This design was run with a modified .lib file in place of the original IHP SG13G2 PDK's. Gate delays, capacitances and power were changed (see the excerpt below), so these are not the results of the original IHP SG13G2. The PDK's .lef, .gds and wire RC files are unchanged.

==> config.mk <==
export PLATFORM = ihp-sg13g2
export DESIGN_NAME = imem_loader
export DESIGN_NICKNAME = d
export VERILOG_FILES = /design/src/rtl/imem_loader.sv
export SDC_FILE = /design/constraint.sdc
export NUM_CORES = 1
export LEC_CHECK = 0
export BUFFER_PORTS_ARGS = -buffer_cell sg13g2_buf_1
export CAP_MARGIN = 20
export CORE_ASPECT_RATIO = 1.75
export CORE_MARGIN = 20
export CORE_UTILIZATION = 40
export DETAILED_ROUTE_END_ITERATION = 12
export LIB_FILES = /design/modified/sg13g2_stdcell_typ_1p20V_25C.lib
export SYNTH_ARGS = -nofsm -noshare
export SYNTH_HDL_FRONTEND = slang
export SYNTH_SLANG_ARGS = --single-unit
==> constraint.sdc <==
create_clock -name clk -period 6.9 [get_ports clk]
set_input_delay 0 -clock clk [delete_from_list [all_inputs] [get_ports clk]]
set_output_delay 0 -clock clk [all_outputs]
set_load 0.02 [all_outputs]
==> src/rtl/imem_loader.sv <==
// imem_loader: boot-time instruction-memory loader.
// Consumes a byte stream of the form {N[15:8], N[7:0], 4*N data bytes, xor checksum},
// writes each data byte to BASE_ADDR+k with one cycle of latency, and holds the
// core in reset-like hold until a session completes with a matching checksum.
module imem_loader #(
    parameter int MEM_BYTES = 64,
    parameter int BASE_ADDR = 0
) (
    input  logic        clk,
    input  logic        reset,
    input  logic        start,
    input  logic        in_valid,
    input  logic [7:0]  in_data,
    output logic        in_ready,
    output logic        mem_we,
    output logic [31:0] mem_addr,
    output logic [7:0]  mem_wd,
    output logic        cpu_hold,
    output logic        busy,
    output logic        done,
    output logic        err
);

    typedef enum logic [2:0] {
        IDLE,
        LEN_HI,
        LEN_LO,
        DATA,
        CSUM,
        DONE,
        ERR
    } state_t;

    // Space available above the load base; a word count that needs more is rejected.
    localparam logic [31:0] CAP    = 32'(MEM_BYTES - BASE_ADDR);
    localparam logic [31:0] BASE_W = 32'(BASE_ADDR);

    state_t      state_q, state_d;
    logic [15:0] len_q, len_d;
    logic [17:0] cnt_q, cnt_d;
    logic [7:0]  csum_q, csum_d;
    logic        mem_we_q, mem_we_d;
    logic [31:0] mem_addr_q, mem_addr_d;
    logic [7:0]  mem_wd_q, mem_wd_d;
    logic        in_ready_q, in_ready_d;
    logic        busy_q, busy_d;
    logic        done_q, done_d;
    logic        err_q, err_d;
    logic        cpu_hold_q, cpu_hold_d;

    // Next-state, datapath and registered-output decode.
    always_comb begin
        logic        xfer;
        logic [31:0] n_bytes;
        state_d    = state_q;
        len_d      = len_q;
        cnt_d      = cnt_q;
        csum_d     = csum_q;
        mem_we_d   = 1'b0;
        mem_addr_d = mem_addr_q;
        mem_wd_d   = mem_wd_q;
        xfer       = in_valid && in_ready_q;
        n_bytes    = {14'b0, len_q[15:8], in_data, 2'b00};

        case (state_q)
            IDLE, DONE, ERR: begin
                if (start) begin
                    state_d = LEN_HI;
                    cnt_d   = '0;
                    csum_d  = '0;
                end
            end
            LEN_HI: begin
                if (xfer) begin
                    len_d[15:8] = in_data;
                    state_d     = LEN_LO;
                end
            end
            LEN_LO: begin
                if (xfer) begin
                    len_d[7:0] = in_data;
                    if (n_bytes > CAP) begin
                        state_d = ERR;
                    end else if (n_bytes == '0) begin
                        state_d = CSUM;
                    end else begin
                        state_d = DATA;
                    end
                end
            end
            DATA: begin
                if (xfer) begin
                    mem_we_d   = 1'b1;
                    mem_addr_d = BASE_W + {14'b0, cnt_q};
                    mem_wd_d   = in_data;
                    csum_d     = csum_q ^ in_data;
                    cnt_d      = cnt_q + 18'd1;
                    if (cnt_q + 18'd1 == {len_q, 2'b00}) begin
                        state_d = CSUM;
                    end
                end
            end
            CSUM: begin
                if (xfer) begin
                    state_d = (in_data == csum_q) ? DONE : ERR;
                end
            end
            default: state_d = IDLE;
        endcase

        // Status outputs are registered by decoding the next state.
        in_ready_d = (state_d == LEN_HI) || (state_d == LEN_LO) ||
                     (state_d == DATA)   || (state_d == CSUM);
        busy_d     = in_ready_d;
        done_d     = (state_d == DONE);
        err_d      = (state_d == ERR);
        cpu_hold_d = (state_d != DONE);
    end

    // State and output registers; async reset also drops any pending write strobe.
    always_ff @(posedge clk or posedge reset) begin
        if (reset) begin
            state_q    <= IDLE;
            len_q      <= '0;
            cnt_q      <= '0;
            csum_q     <= '0;
            mem_we_q   <= 1'b0;
            mem_addr_q <= '0;
            mem_wd_q   <= '0;
            in_ready_q <= 1'b0;
            busy_q     <= 1'b0;
            done_q     <= 1'b0;
            err_q      <= 1'b0;
            cpu_hold_q <= 1'b1;
        end else begin
            state_q    <= state_d;
            len_q      <= len_d;
            cnt_q      <= cnt_d;
            csum_q     <= csum_d;
            mem_we_q   <= mem_we_d;
            mem_addr_q <= mem_addr_d;
            mem_wd_q   <= mem_wd_d;
            in_ready_q <= in_ready_d;
            busy_q     <= busy_d;
            done_q     <= done_d;
            err_q      <= err_d;
            cpu_hold_q <= cpu_hold_d;
        end
    end

    assign in_ready = in_ready_q;
    assign mem_we   = mem_we_q;
    assign mem_addr = mem_addr_q;
    assign mem_wd   = mem_wd_q;
    assign busy     = busy_q;
    assign done     = done_q;
    assign err      = err_q;
    assign cpu_hold = cpu_hold_q;

endmodule

==> ihp-sg13g2_excerpts/config.mk <==
# Excerpt of ihp-sg13g2/config.mk
# The design's config.mk overrides what is set with ?=.
export DONT_USE_CELLS += \
sg13g2_lgcp_1 \
sg13g2_sighold \
sg13g2_slgcp_1 \
sg13g2_dfrbp_2
export IO_PLACER_V ?= Metal2
export IO_PLACER_H ?= Metal3
export MIN_ROUTING_LAYER    ?= Metal2
export MAX_ROUTING_LAYER    ?= Metal5
==> ihp-sg13g2_excerpts/tech.lef <==
# Excerpt of ihp-sg13g2/lef/sg13g2_tech.lef
LAYER Metal1
  TYPE ROUTING ;
  DIRECTION HORIZONTAL ;
  PITCH 0.42 ;
  WIDTH 0.16 ;
END Metal1
LAYER Metal2
  TYPE ROUTING ;
  DIRECTION VERTICAL ;
  PITCH 0.48 ;
  WIDTH 0.20 ;
END Metal2
LAYER Metal3
  TYPE ROUTING ;
  DIRECTION HORIZONTAL ;
  PITCH 0.42 ;
  WIDTH 0.20 ;
END Metal3
LAYER Metal4
  TYPE ROUTING ;
  DIRECTION VERTICAL ;
  PITCH 0.48 ;
  WIDTH 0.20 ;
END Metal4
LAYER Metal5
  TYPE ROUTING ;
  DIRECTION HORIZONTAL ;
  PITCH 0.42 ;
  WIDTH 0.20 ;
END Metal5
# Excerpt of ihp-sg13g2/lef/sg13g2_stdcell.lef
SITE CoreSite
  CLASS CORE ;
  SIZE 0.48 BY 3.78 ;
END CoreSite
==> ihp-sg13g2_excerpts/setRC.tcl <==
# Excerpt of ihp-sg13g2/setRC.tcl
# kohm/um and pF/um, for estimates until the routed wires are extracted.
set_layer_rc -layer Metal2 -resistance 2.53519E-03 -capacitance 1.69121E-04
set_layer_rc -layer Metal3 -resistance 1.54329E-03 -capacitance 1.82832E-04
set_layer_rc -layer Metal4 -resistance 6.31424E-04 -capacitance 1.66454E-04
set_layer_rc -layer Metal5 -resistance 6.84051E-04 -capacitance 8.57431E-05
set_wire_rc -signal -resistance 2.07259E-03 -capacitance 1.73072E-04
set_wire_rc -clock -resistance 2.48603E-03 -capacitance 1.44812E-04
==> ihp-sg13g2_excerpts/modified/cells.lib <==
/* Modified .lib (not the original IHP SG13G2 values) */
/* Excerpt of the modified library that the flow read. It holds, for a selection of cell families,
   the type with the most total area after synthesis. It also covers part of the worst setup path
   after synthesis. Delay tables are given for some arcs of that path, cut to the rows and columns
   near its slews and loads. Of an arc's conditions, only those that set its delay on the path are
   kept. Further tables are examples, with their first few index points only. Other cells,
   attributes and tables are omitted. */
/* /design/modified/sg13g2_stdcell_typ_1p20V_25C.lib (modified) */
library (sg13g2_stdcell_typ_1p20V_25C) {
  delay_model : table_lookup;
  capacitive_load_unit (1,pf);
  leakage_power_unit : "1pW";
  time_unit : "1ns";
  voltage_unit : "1V";
  nom_voltage : 1.2;
  power_lut_template (POWER_7x7ds1) {
    variable_1 : input_transition_time;
    variable_2 : total_output_net_capacitance;
  }
  lu_table_template (TIMING_DELAY_7x7ds1) {
    variable_1 : input_net_transition;
    variable_2 : total_output_net_capacitance;
  }
  power_lut_template (passive_POWER_7x1ds1) {
    variable_1 : input_transition_time;
  }
  cell (sg13g2_a21oi_1) {
    area : 9.072;
    cell_leakage_power : 58.3833;
    pin (Y) {
      direction : "output";
      function : "!((A1*A2)+B1)";
      max_capacitance : 0.3;
      timing () {
        related_pin : "B1";
        timing_sense : negative_unate;
        timing_type : combinational;
        when : "(A1 * !A2)";
        cell_fall (TIMING_DELAY_7x7ds1) {
          index_1 ("0.0186, 0.0966, 0.174");
          index_2 ("0.001, 0.0234, 0.039");
          values ( \
            "0.0235968, 0.0788143, 0.115625", \
            "0.0466914, 0.127754, 0.167779", \
            "0.0589809, 0.16432, 0.211244" \
          );
        }
      }
    }
    pin (A1) {
      direction : "input";
      capacitance : 0.00274267;
    }
    pin (A2) {
      direction : "input";
      capacitance : 0.00277504;
    }
    pin (B1) {
      direction : "input";
      capacitance : 0.00261924;
    }
  }
  cell (sg13g2_and2_1) {
    area : 9.072;
    cell_leakage_power : 121.097;
    pin (X) {
      direction : "output";
      function : "(A*B)";
      max_capacitance : 0.3;
      timing () {
        related_pin : "A";
        timing_sense : positive_unate;
        timing_type : combinational;
        cell_rise (TIMING_DELAY_7x7ds1) {
          index_1 ("0.174, 0.3294, 0.6408");
          index_2 ("0.001, 0.0234");
          values ( \
            "0.19377, 0.308116", \
            "0.242135, 0.361207", \
            "0.306625, 0.437462" \
          );
        }
      }
    }
    pin (A) {
      direction : "input";
      capacitance : 0.00282224;
    }
    pin (B) {
      direction : "input";
      capacitance : 0.00281509;
    }
  }
  cell (sg13g2_buf_1) {
    area : 7.2576;
    cell_leakage_power : 78.3251;
    pin (X) {
      direction : "output";
      function : "A";
      max_capacitance : 0.3;
    }
    pin (A) {
      direction : "input";
      capacitance : 0.00190125;
    }
  }
  cell (sg13g2_buf_16) {
    area : 45.36;
    pin (X) {
      direction : "output";
      function : "A";
      max_capacitance : 4.8;
      timing () {
        related_pin : "A";
        timing_sense : positive_unate;
        timing_type : combinational;
        cell_rise (TIMING_DELAY_7x7ds1) {
          index_1 ("0.0186, 0.0966");
          index_2 ("0.001, 0.3744, 0.624");
          values ( \
            "0.0576487, 0.13384, 0.179223", \
            "0.0964183, 0.173839, 0.219126" \
          );
        }
      }
    }
    pin (A) {
      direction : "input";
      capacitance : 0.0143219;
    }
  }
  cell (sg13g2_dfrbpq_1) {
    area : 48.9888;
    cell_leakage_power : 469.675;
    pin (Q) {
      direction : "output";
      function : "IQ";
      max_capacitance : 0.3;
      timing () {
        related_pin : "CLK";
        timing_sense : non_unate;
        timing_type : rising_edge;
        cell_rise (TIMING_DELAY_7x7ds1) {
          index_1 ("0.0186, 0.0966");
          index_2 ("0.001, 0.0234");
          values ( \
            "0.201642, 0.285807", \
            "0.250109, 0.335016" \
          );
        }
      }
    }
    pin (CLK) {
      direction : "input";
      capacitance : 0.00290816;
      internal_power () {
        rise_power (passive_POWER_7x1ds1) {
          index_1 ("0.0186, 0.0966");
          values ( \
            "0.0124829, 0.0120464" \
          );
        }
      }
    }
    pin (D) {
      direction : "input";
      capacitance : 0.0014906;
    }
    pin (RESET_B) {
      direction : "input";
      capacitance : 0.00534099;
    }
    ff (IQ,IQN) {
      clear : "RESET_B'";
      clocked_on : "CLK";
      next_state : "D";
    }
  }
  cell (sg13g2_inv_1) {
    area : 5.4432;
    cell_leakage_power : 42.8422;
    pin (Y) {
      direction : "output";
      function : "!(A)";
      max_capacitance : 0.3;
      timing () {
        related_pin : "A";
        timing_sense : negative_unate;
        timing_type : combinational;
        cell_rise (TIMING_DELAY_7x7ds1) {
          index_1 ("0.0186, 0.0966, 0.174");
          index_2 ("0.001, 0.0234, 0.039");
          values ( \
            "0.0341374, 0.140929, 0.212707", \
            "0.0661234, 0.211449, 0.286088", \
            "0.0821024, 0.26731, 0.350653" \
          );
        }
      }
    }
    pin (A) {
      direction : "input";
      capacitance : 0.00289612;
    }
  }
  cell (sg13g2_mux2_1) {
    area : 18.144;
    cell_leakage_power : 115.779;
    pin (X) {
      direction : "output";
      function : "(!S*A0)+(S*A1)";
      max_capacitance : 0.3;
      timing () {
        related_pin : "S";
        timing_sense : negative_unate;
        timing_type : combinational;
        when : "(A0 * !A1)";
        cell_fall (TIMING_DELAY_7x7ds1) {
          index_1 ("0.0966, 0.174, 0.3294");
          index_2 ("0.001, 0.0234");
          values ( \
            "0.190911, 0.264177", \
            "0.214525, 0.28766", \
            "0.248398, 0.321637" \
          );
        }
      }
      internal_power () {
        related_pin : "S";
        rise_power (POWER_7x7ds1) {
          index_1 ("0.0186, 0.0966, 0.174");
          index_2 ("0.001, 0.0234");
          values ( \
            "0.0142505, 0.0148481", \
            "0.0141071, 0.0146744", \
            "0.0140581, 0.0145142" \
          );
        }
      }
    }
    pin (A0) {
      direction : "input";
      capacitance : 0.00291958;
    }
    pin (A1) {
      direction : "input";
      capacitance : 0.00302884;
    }
    pin (S) {
      direction : "input";
      capacitance : 0.00530283;
    }
  }
  cell (sg13g2_nand2_1) {
    area : 7.2576;
    cell_leakage_power : 42.2477;
    pin (Y) {
      direction : "output";
      function : "!(A*B)";
      max_capacitance : 0.3;
    }
    pin (A) {
      direction : "input";
      capacitance : 0.00317452;
    }
    pin (B) {
      direction : "input";
      capacitance : 0.00327593;
    }
  }
  cell (sg13g2_nand4_1) {
    area : 10.8864;
    pin (Y) {
      direction : "output";
      function : "!(A*B*C*D)";
      max_capacitance : 0.3;
      timing () {
        related_pin : "D";
        timing_sense : negative_unate;
        timing_type : combinational;
        cell_fall (TIMING_DELAY_7x7ds1) {
          index_1 ("0.0186, 0.0966, 0.174");
          index_2 ("0.001, 0.0234");
          values ( \
            "0.120287, 0.378291", \
            "0.157751, 0.420478", \
            "0.183425, 0.454482" \
          );
        }
      }
    }
    pin (A) {
      direction : "input";
      capacitance : 0.00315813;
    }
    pin (B) {
      direction : "input";
      capacitance : 0.00331137;
    }
    pin (C) {
      direction : "input";
      capacitance : 0.00333198;
    }
    pin (D) {
      direction : "input";
      capacitance : 0.00329927;
    }
  }
  cell (sg13g2_nor2_1) {
    area : 7.2576;
    cell_leakage_power : 48.0956;
    pin (Y) {
      direction : "output";
      function : "!(A+B)";
      max_capacitance : 0.3;
    }
    pin (A) {
      direction : "input";
      capacitance : 0.00380085;
    }
    pin (B) {
      direction : "input";
      capacitance : 0.00364882;
    }
  }
  cell (sg13g2_nor3_1) {
    area : 9.072;
    pin (Y) {
      direction : "output";
      function : "!(A+B+C)";
      max_capacitance : 0.3;
      timing () {
        related_pin : "B";
        timing_sense : negative_unate;
        timing_type : combinational;
        cell_rise (TIMING_DELAY_7x7ds1) {
          index_1 ("0.0186, 0.0966");
          index_2 ("0.001, 0.0234");
          values ( \
            "0.0641959, 0.243148", \
            "0.0868346, 0.269005" \
          );
        }
      }
    }
    pin (A) {
      direction : "input";
      capacitance : 0.00376372;
    }
    pin (B) {
      direction : "input";
      capacitance : 0.00377783;
    }
    pin (C) {
      direction : "input";
      capacitance : 0.00362345;
    }
  }
  cell (sg13g2_o21ai_1) {
    area : 9.072;
    cell_leakage_power : 112.71;
    pin (Y) {
      direction : "output";
      function : "!((A1+A2)*B1)";
      max_capacitance : 0.3;
      timing () {
        related_pin : "A2";
        timing_sense : negative_unate;
        timing_type : combinational;
        cell_rise (TIMING_DELAY_7x7ds1) {
          index_1 ("0.0966, 0.174");
          index_2 ("0.001, 0.0234");
          values ( \
            "0.0931712, 0.267112", \
            "0.115055, 0.304003" \
          );
        }
      }
      internal_power () {
        related_pin : "B1";
        rise_power (POWER_7x7ds1) {
          index_1 ("0.0186, 0.0966");
          index_2 ("0.001, 0.0234, 0.039");
          values ( \
            "0.00191602, 0.00249704, 0.00248842", \
            "0.0017425, 0.00223001, 0.0022741" \
          );
        }
      }
    }
    pin (A1) {
      direction : "input";
      capacitance : 0.00421444;
    }
    pin (A2) {
      direction : "input";
      capacitance : 0.00417575;
    }
    pin (B1) {
      direction : "input";
      capacitance : 0.00401204;
    }
  }
  cell (sg13g2_or4_1) {
    area : 14.5152;
    cell_leakage_power : 83.153;
    pin (X) {
      direction : "output";
      function : "(A+B+C+D)";
      max_capacitance : 0.3;
      timing () {
        related_pin : "A";
        timing_sense : positive_unate;
        timing_type : combinational;
        cell_rise (TIMING_DELAY_7x7ds1) {
          index_1 ("0.0186, 0.0966");
          index_2 ("0.001, 0.0234, 0.039");
          values ( \
            "0.0655235, 0.133075, 0.175935", \
            "0.107311, 0.174714, 0.217588" \
          );
        }
      }
    }
    pin (A) {
      direction : "input";
      capacitance : 0.00282076;
    }
    pin (B) {
      direction : "input";
      capacitance : 0.00272189;
    }
    pin (C) {
      direction : "input";
      capacitance : 0.00268619;
    }
    pin (D) {
      direction : "input";
      capacitance : 0.0025967;
    }
  }
  cell (sg13g2_tielo) {
    area : 7.2576;
    cell_leakage_power : 41.0721;
    pin (L_LO) {
      direction : "output";
      function : "0";
    }
  }
  cell (sg13g2_xor2_1) {
    area : 14.5152;
    cell_leakage_power : 101.649;
    pin (X) {
      direction : "output";
      function : "(A^B)";
      max_capacitance : 0.3;
      timing () {
        related_pin : "A";
        timing_sense : non_unate;
        timing_type : combinational;
        cell_rise (TIMING_DELAY_7x7ds1) {
          index_1 ("0.0186, 0.0966");
          index_2 ("0.001, 0.0234, 0.039");
          values ( \
            "0.0563772, 0.18304, 0.269792", \
            "0.083846, 0.214816, 0.30185" \
          );
        }
      }
    }
    pin (A) {
      direction : "input";
      capacitance : 0.00603253;
    }
    pin (B) {
      direction : "input";
      capacitance : 0.00539239;
    }
  }
}
Results with the modified .lib:
; ---- Cells and area after synthesis, for the excerpt's cell types
[synth_cells_by_type]
columns = cell, count, area_um2
row1 = dfrbpq_1, 76, 3723.1
row2 = mux2_1, 34, 616.9
row3 = o21ai_1, 63, 571.5
row4 = buf_1, 54, 391.9
row5 = nand2_1, 27, 196.0
row6 = buf_16, 4, 181.4
row7 = nor2_1, 25, 181.4
row8 = xor2_1, 11, 159.7
row9 = nand4_1, 13, 141.5
row10 = a21oi_1, 15, 136.1
row11 = nor3_1, 11, 99.8
row12 = inv_1, 17, 92.5
row13 = and2_1, 9, 81.6
row14 = or4_1, 3, 43.5
row15 = tielo, 1, 7.3
row16 = types not in the excerpt (21), 89, 996.1
row17 = total, 452, 7620.4

; ---- Cell delays on the worst setup path before layout
; Ideal clock, no wire load.
[synth_path_start]
path_type = register to register
launch_clk_at_ns = 0.0000
[synth_path_arcs]
columns = cell, pins, edge_in_out, input_slew_ns, load_pF, arc_delay_ns, t_out_ns
row1 = dfrbpq_1, CLK to Q, rise to rise, 0.0000, 0.0146, 0.2409, 0.2409
row2 = buf_16, A to X, rise to rise, 0.0893, 0.0236, 0.0975, 0.3384
row3 = nand4_1, D to Y, rise to fall, 0.0239, 0.0167, 0.3041, 0.6425
row4 = buf_4, A to X, fall to fall, 0.3109, 0.0414, 0.1923, 0.8348
row5 = nor4_1, C to Y, fall to rise, 0.0579, 0.0091, 0.1858, 1.0207
row6 = mux2_1, S to X, rise to fall, 0.1958, 0.0076, 0.2408, 1.2614
row7 = nor3_1, B to Y, fall to rise, 0.0538, 0.0034, 0.0940, 1.3554
row8 = nand4_1, D to Y, rise to fall, 0.0792, 0.0039, 0.1837, 1.5392
row9 = o21ai_1, A2 to Y, fall to rise, 0.1322, 0.0138, 0.2067, 1.7459
row10 = and2_1, A to X, rise to rise, 0.1926, 0.0027, 0.2082, 1.9541
row11 = a21oi_1, B1 to Y, rise to fall, 0.0511, 0.0015, 0.0347, 1.9888
[synth_capture]
arrival_ns = 1.9888
required_time_ns = 6.7310
setup_slack_ns = 4.7421

Results with the modified .lib:
==> out/qor.yml <==
timing:
  tns_ns: 0
  final_hold_viol_count: 0
  drv_fanout: 1
  finalClockSkew_ns: 0.00688
  final-max-slew-violation-count: 0
  period_needed_ns: 2.90
  fin_crit_sh_pct: 42.1
  finalSetupViolCount: 0
  rsz0062_at_grt: "false"
  fmax_ghz: 0.344
  slew_headroom_pct: 70.8
  worstMarginPinSlew_ns: 0.733
worst_setup_path:
  endpoint: "busy"
  path_cells: "nand4_1, nor4_2, nand4_1, nand4_1, nand4_1, o21ai_1, and2_1, a21oi_1"
  cp_slowest_cell: "nand4_1"
  crit_arrival_ns: 3.02
  reg2reg_from: "cnt_q[2]"
  worstPathMaxFanout: 8
  cpPeakStageDelay_ns: 0.71
  timing.rr.end: "busy"
  path_buf_inv: 0
  worstSetupEndpointType: "register"
  regToRegSetupSlack_ns: 4.00
  setup.worst_path.start: "cnt_q[2]"
  cp.depth: 8
  cp.required_ns: 7.01
  start_kind: "register"
  cp_top_family: "simple AND/OR/NAND/NOR gates"
  critical_path_class: "reg -> reg"
  r2r_cells: 8
  crit_path_frequent_cell: "nand4_1"
run:
  drv_cap: 0
global_route:
  grt_max_degree: 17
  overflow: 0
  antenna_found_initial: 0
  grt_pass1_wl_mm: 22.0
  track_usage_pct: 6.36
  grt_pass1_vias: 3233
clocking:
  clk_path_buf_depth: 2
  cts.sinks: 76
  tritoncts: "built"
  post_cts_resized: 0
  post-cts-setup-buffer-count: 0
  path_clk_slew_ns: 0.03
  cts_buffers: 17
  clk_latency_ns: 0.29
  htreeDepth: 4
  hold_buffers: 0
  cts-root-buf: "buf_8"
cells_and_area:
  fin_nets: 511
  n_fill_cell: 1093
  drive_above_1_share_pct: 5.99
  antenna_cells: 0
  area_growth_pct: 11.1
route:
  highest_layer: "Metal5"
  drtAntennaViolNets: 0
  drt_pass1_iterations: 4
  dr_total_vias: 3239
  wirelength_metal2_mm: 7.79
  drc_errors: 0
  vias_per_cell: 6.47
  wl_mm: 14.2
  wl_per_cell_um: 28.3
  drt_iter0_markers: 258
  wl_metal3_mm: 5.42
  metal4_length_um: 959
power_and_ir_drop:
  irDropWorstVdd_uv: 2060
  fin_total_pwr_w: 0.00195
  powerDensity_nw_per_um2: 231
  power_leakage_nw: 484
floorplanning:
  core_um2: 18500
  die_area_um2: 32100
  io-pin-count: 58
  die_y_um: 223
  die_x_um: 144
  start_util_pct: 41.2
  rows: 47
  taps: 0
yosys:
  syn_area_per_cell_um2: 16.9
  synth_cell_type_count: 36
  syn_inst: 452
  synth_area_leaders: "dfrbpq_1 (49%), mux2_1 (8.1%), o21ai_1 (7.5%), buf_1 (5.1%), nand2_1 (2.6%)"
  ys.warnings.count: 1
  yosys.area.top_type: "dfrbpq_1"
  ys_ff_latch: 76
  ys_seq_area_share_pct: 48.9
  yosysTopAreaCellShare_pct: 48.9
  synthesis.area_um2: 7620
run_status:
  violations: "fanout limit"
  status: "complete, but fails checks"
placed_design:
  port_buffers: 43
  gp_congestion: 0.529
  dp_hpwl_mm: 11.1
hold_path:
  hold_class: "in -> reg"
==> worst min-delay path, stage by stage <==
cell     delay [ns]
buf_1          0.13
nand2_1        0.09
o21ai_1        0.05
==> synthesized netlist by cell type, drive strengths merged <==
master	instances
a21o	4
a21oi	15
a221oi	1
a22oi	1
and2	9
and3	2
and4	2
buf	63
dfrbpq	76
inv	17
mux2	35
nand2	29
nand2b	13
nand3	16
nand3b	5
nand4	13
nor2	26
nor2b	11
nor3	11
nor4	12
o21ai	63
or2	3
or3	2
or4	4
tielo	1
xnor2	7
xor2	11
==> layout by cell type (no fill, tap or decap), types with 3 or more instances in the layout <==
cell	Yosys	routed
nand2b_1	13	13
nor2_1	25	25
tielo	1	14
inv_1	17	17
dfrbpq_1	76	76
buf_1	54	78
nand4_1	13	13
a21oi_1	15	15
xnor2_1	7	7
nor4_2	3	3
nand3b_1	5	5
mux2_1	34	34
or4_1	3	3
buf_16	4	16
nand3_1	16	16
or2_1	3	3
nor2b_1	11	11
nor4_1	9	9
buf_4	1	4
and2_1	9	9
nand2_1	27	27
nor3_1	11	11
a21o_1	4	4
o21ai_1	63	63
xor2_1	11	11
==> per-stage QoR <==
step,area [um2],utilization [%],hold WS [ns],worst slack (ns),cells
after floorplan,7710,-,0.247,4.25,465
after global placement,7660,41.4,0.310,4.13,480
after detailed placement,7660,41.4,0.311,4.07,480
after CTS,8460,45.7,0.0235,4.03,501
after global routing,8460,45.7,0.0319,3.79,501
final,8460,45.7,0.0344,4.00,501
==> per-layer routing <==
metal,up-vias,GRT usage [%]
Metal1,1669,-
Metal3,106,8.35
Metal5,-,0
Metal2,1462,18.0
Metal4,2,0.576
==> final cells by class <==
type / instances / area, um2 / share of cell area, %
sequential: 76 / 3720 / 44.0
multi-input combinational: 295 / 3170 / 37.5
clock buffer: 21 / 807 / 9.54
timing repair buffer: 78 / 566 / 6.69
tie: 14 / 102 / 1.20
inverter: 17 / 92.5 / 1.09
==> worst min path at each step <==
| stage | start | to | slack (ns) | depth (start not counted) |
|---|---|---|---|---|
| after floorplan | done | done | 0.25 | 0 |
| after global placement | reset | mem_wd[1] | 0.31 | 2 |
| after detailed placement | mem_we | mem_we | 0.31 | 1 |
| after CTS | reset | mem_wd[1] | 0.02 | 2 |
| after global routing | reset | mem_we | 0.03 | 2 |
| final | in_data[7] | len_q[7] | 0.03 | 3 |
==> state kept, by name (all words and copies together), names as in the netlist <==
signal    flops
state_q       3
busy          1
mem_wd        8
mem_addr     18
len_q        16
csum_q        8
cpu_hold      1
mem_we        1
err           1
cnt_q        18
done          1
==> power breakdown <==
part | internal [W] | total (W) | switching [W]
Sequential | 0.000861 | 0.000927 | 0.0000660
Combinational | 0.000199 | 0.000384 | 0.000185
Clock | 0.000502 | 0.000641 | 0.000139
==> kinds of logic after synthesis <==
kind of cell	after synthesis	synth area share, %
compound gates	84	10.3
flops	76	48.9
buf+inv	80	9.40
mux	35	8.36
simple gates	158	19.6
other cells	1	0.0952
xor+xnor	18	3.43
Note: power is estimated with default switching activity, not from simulation.
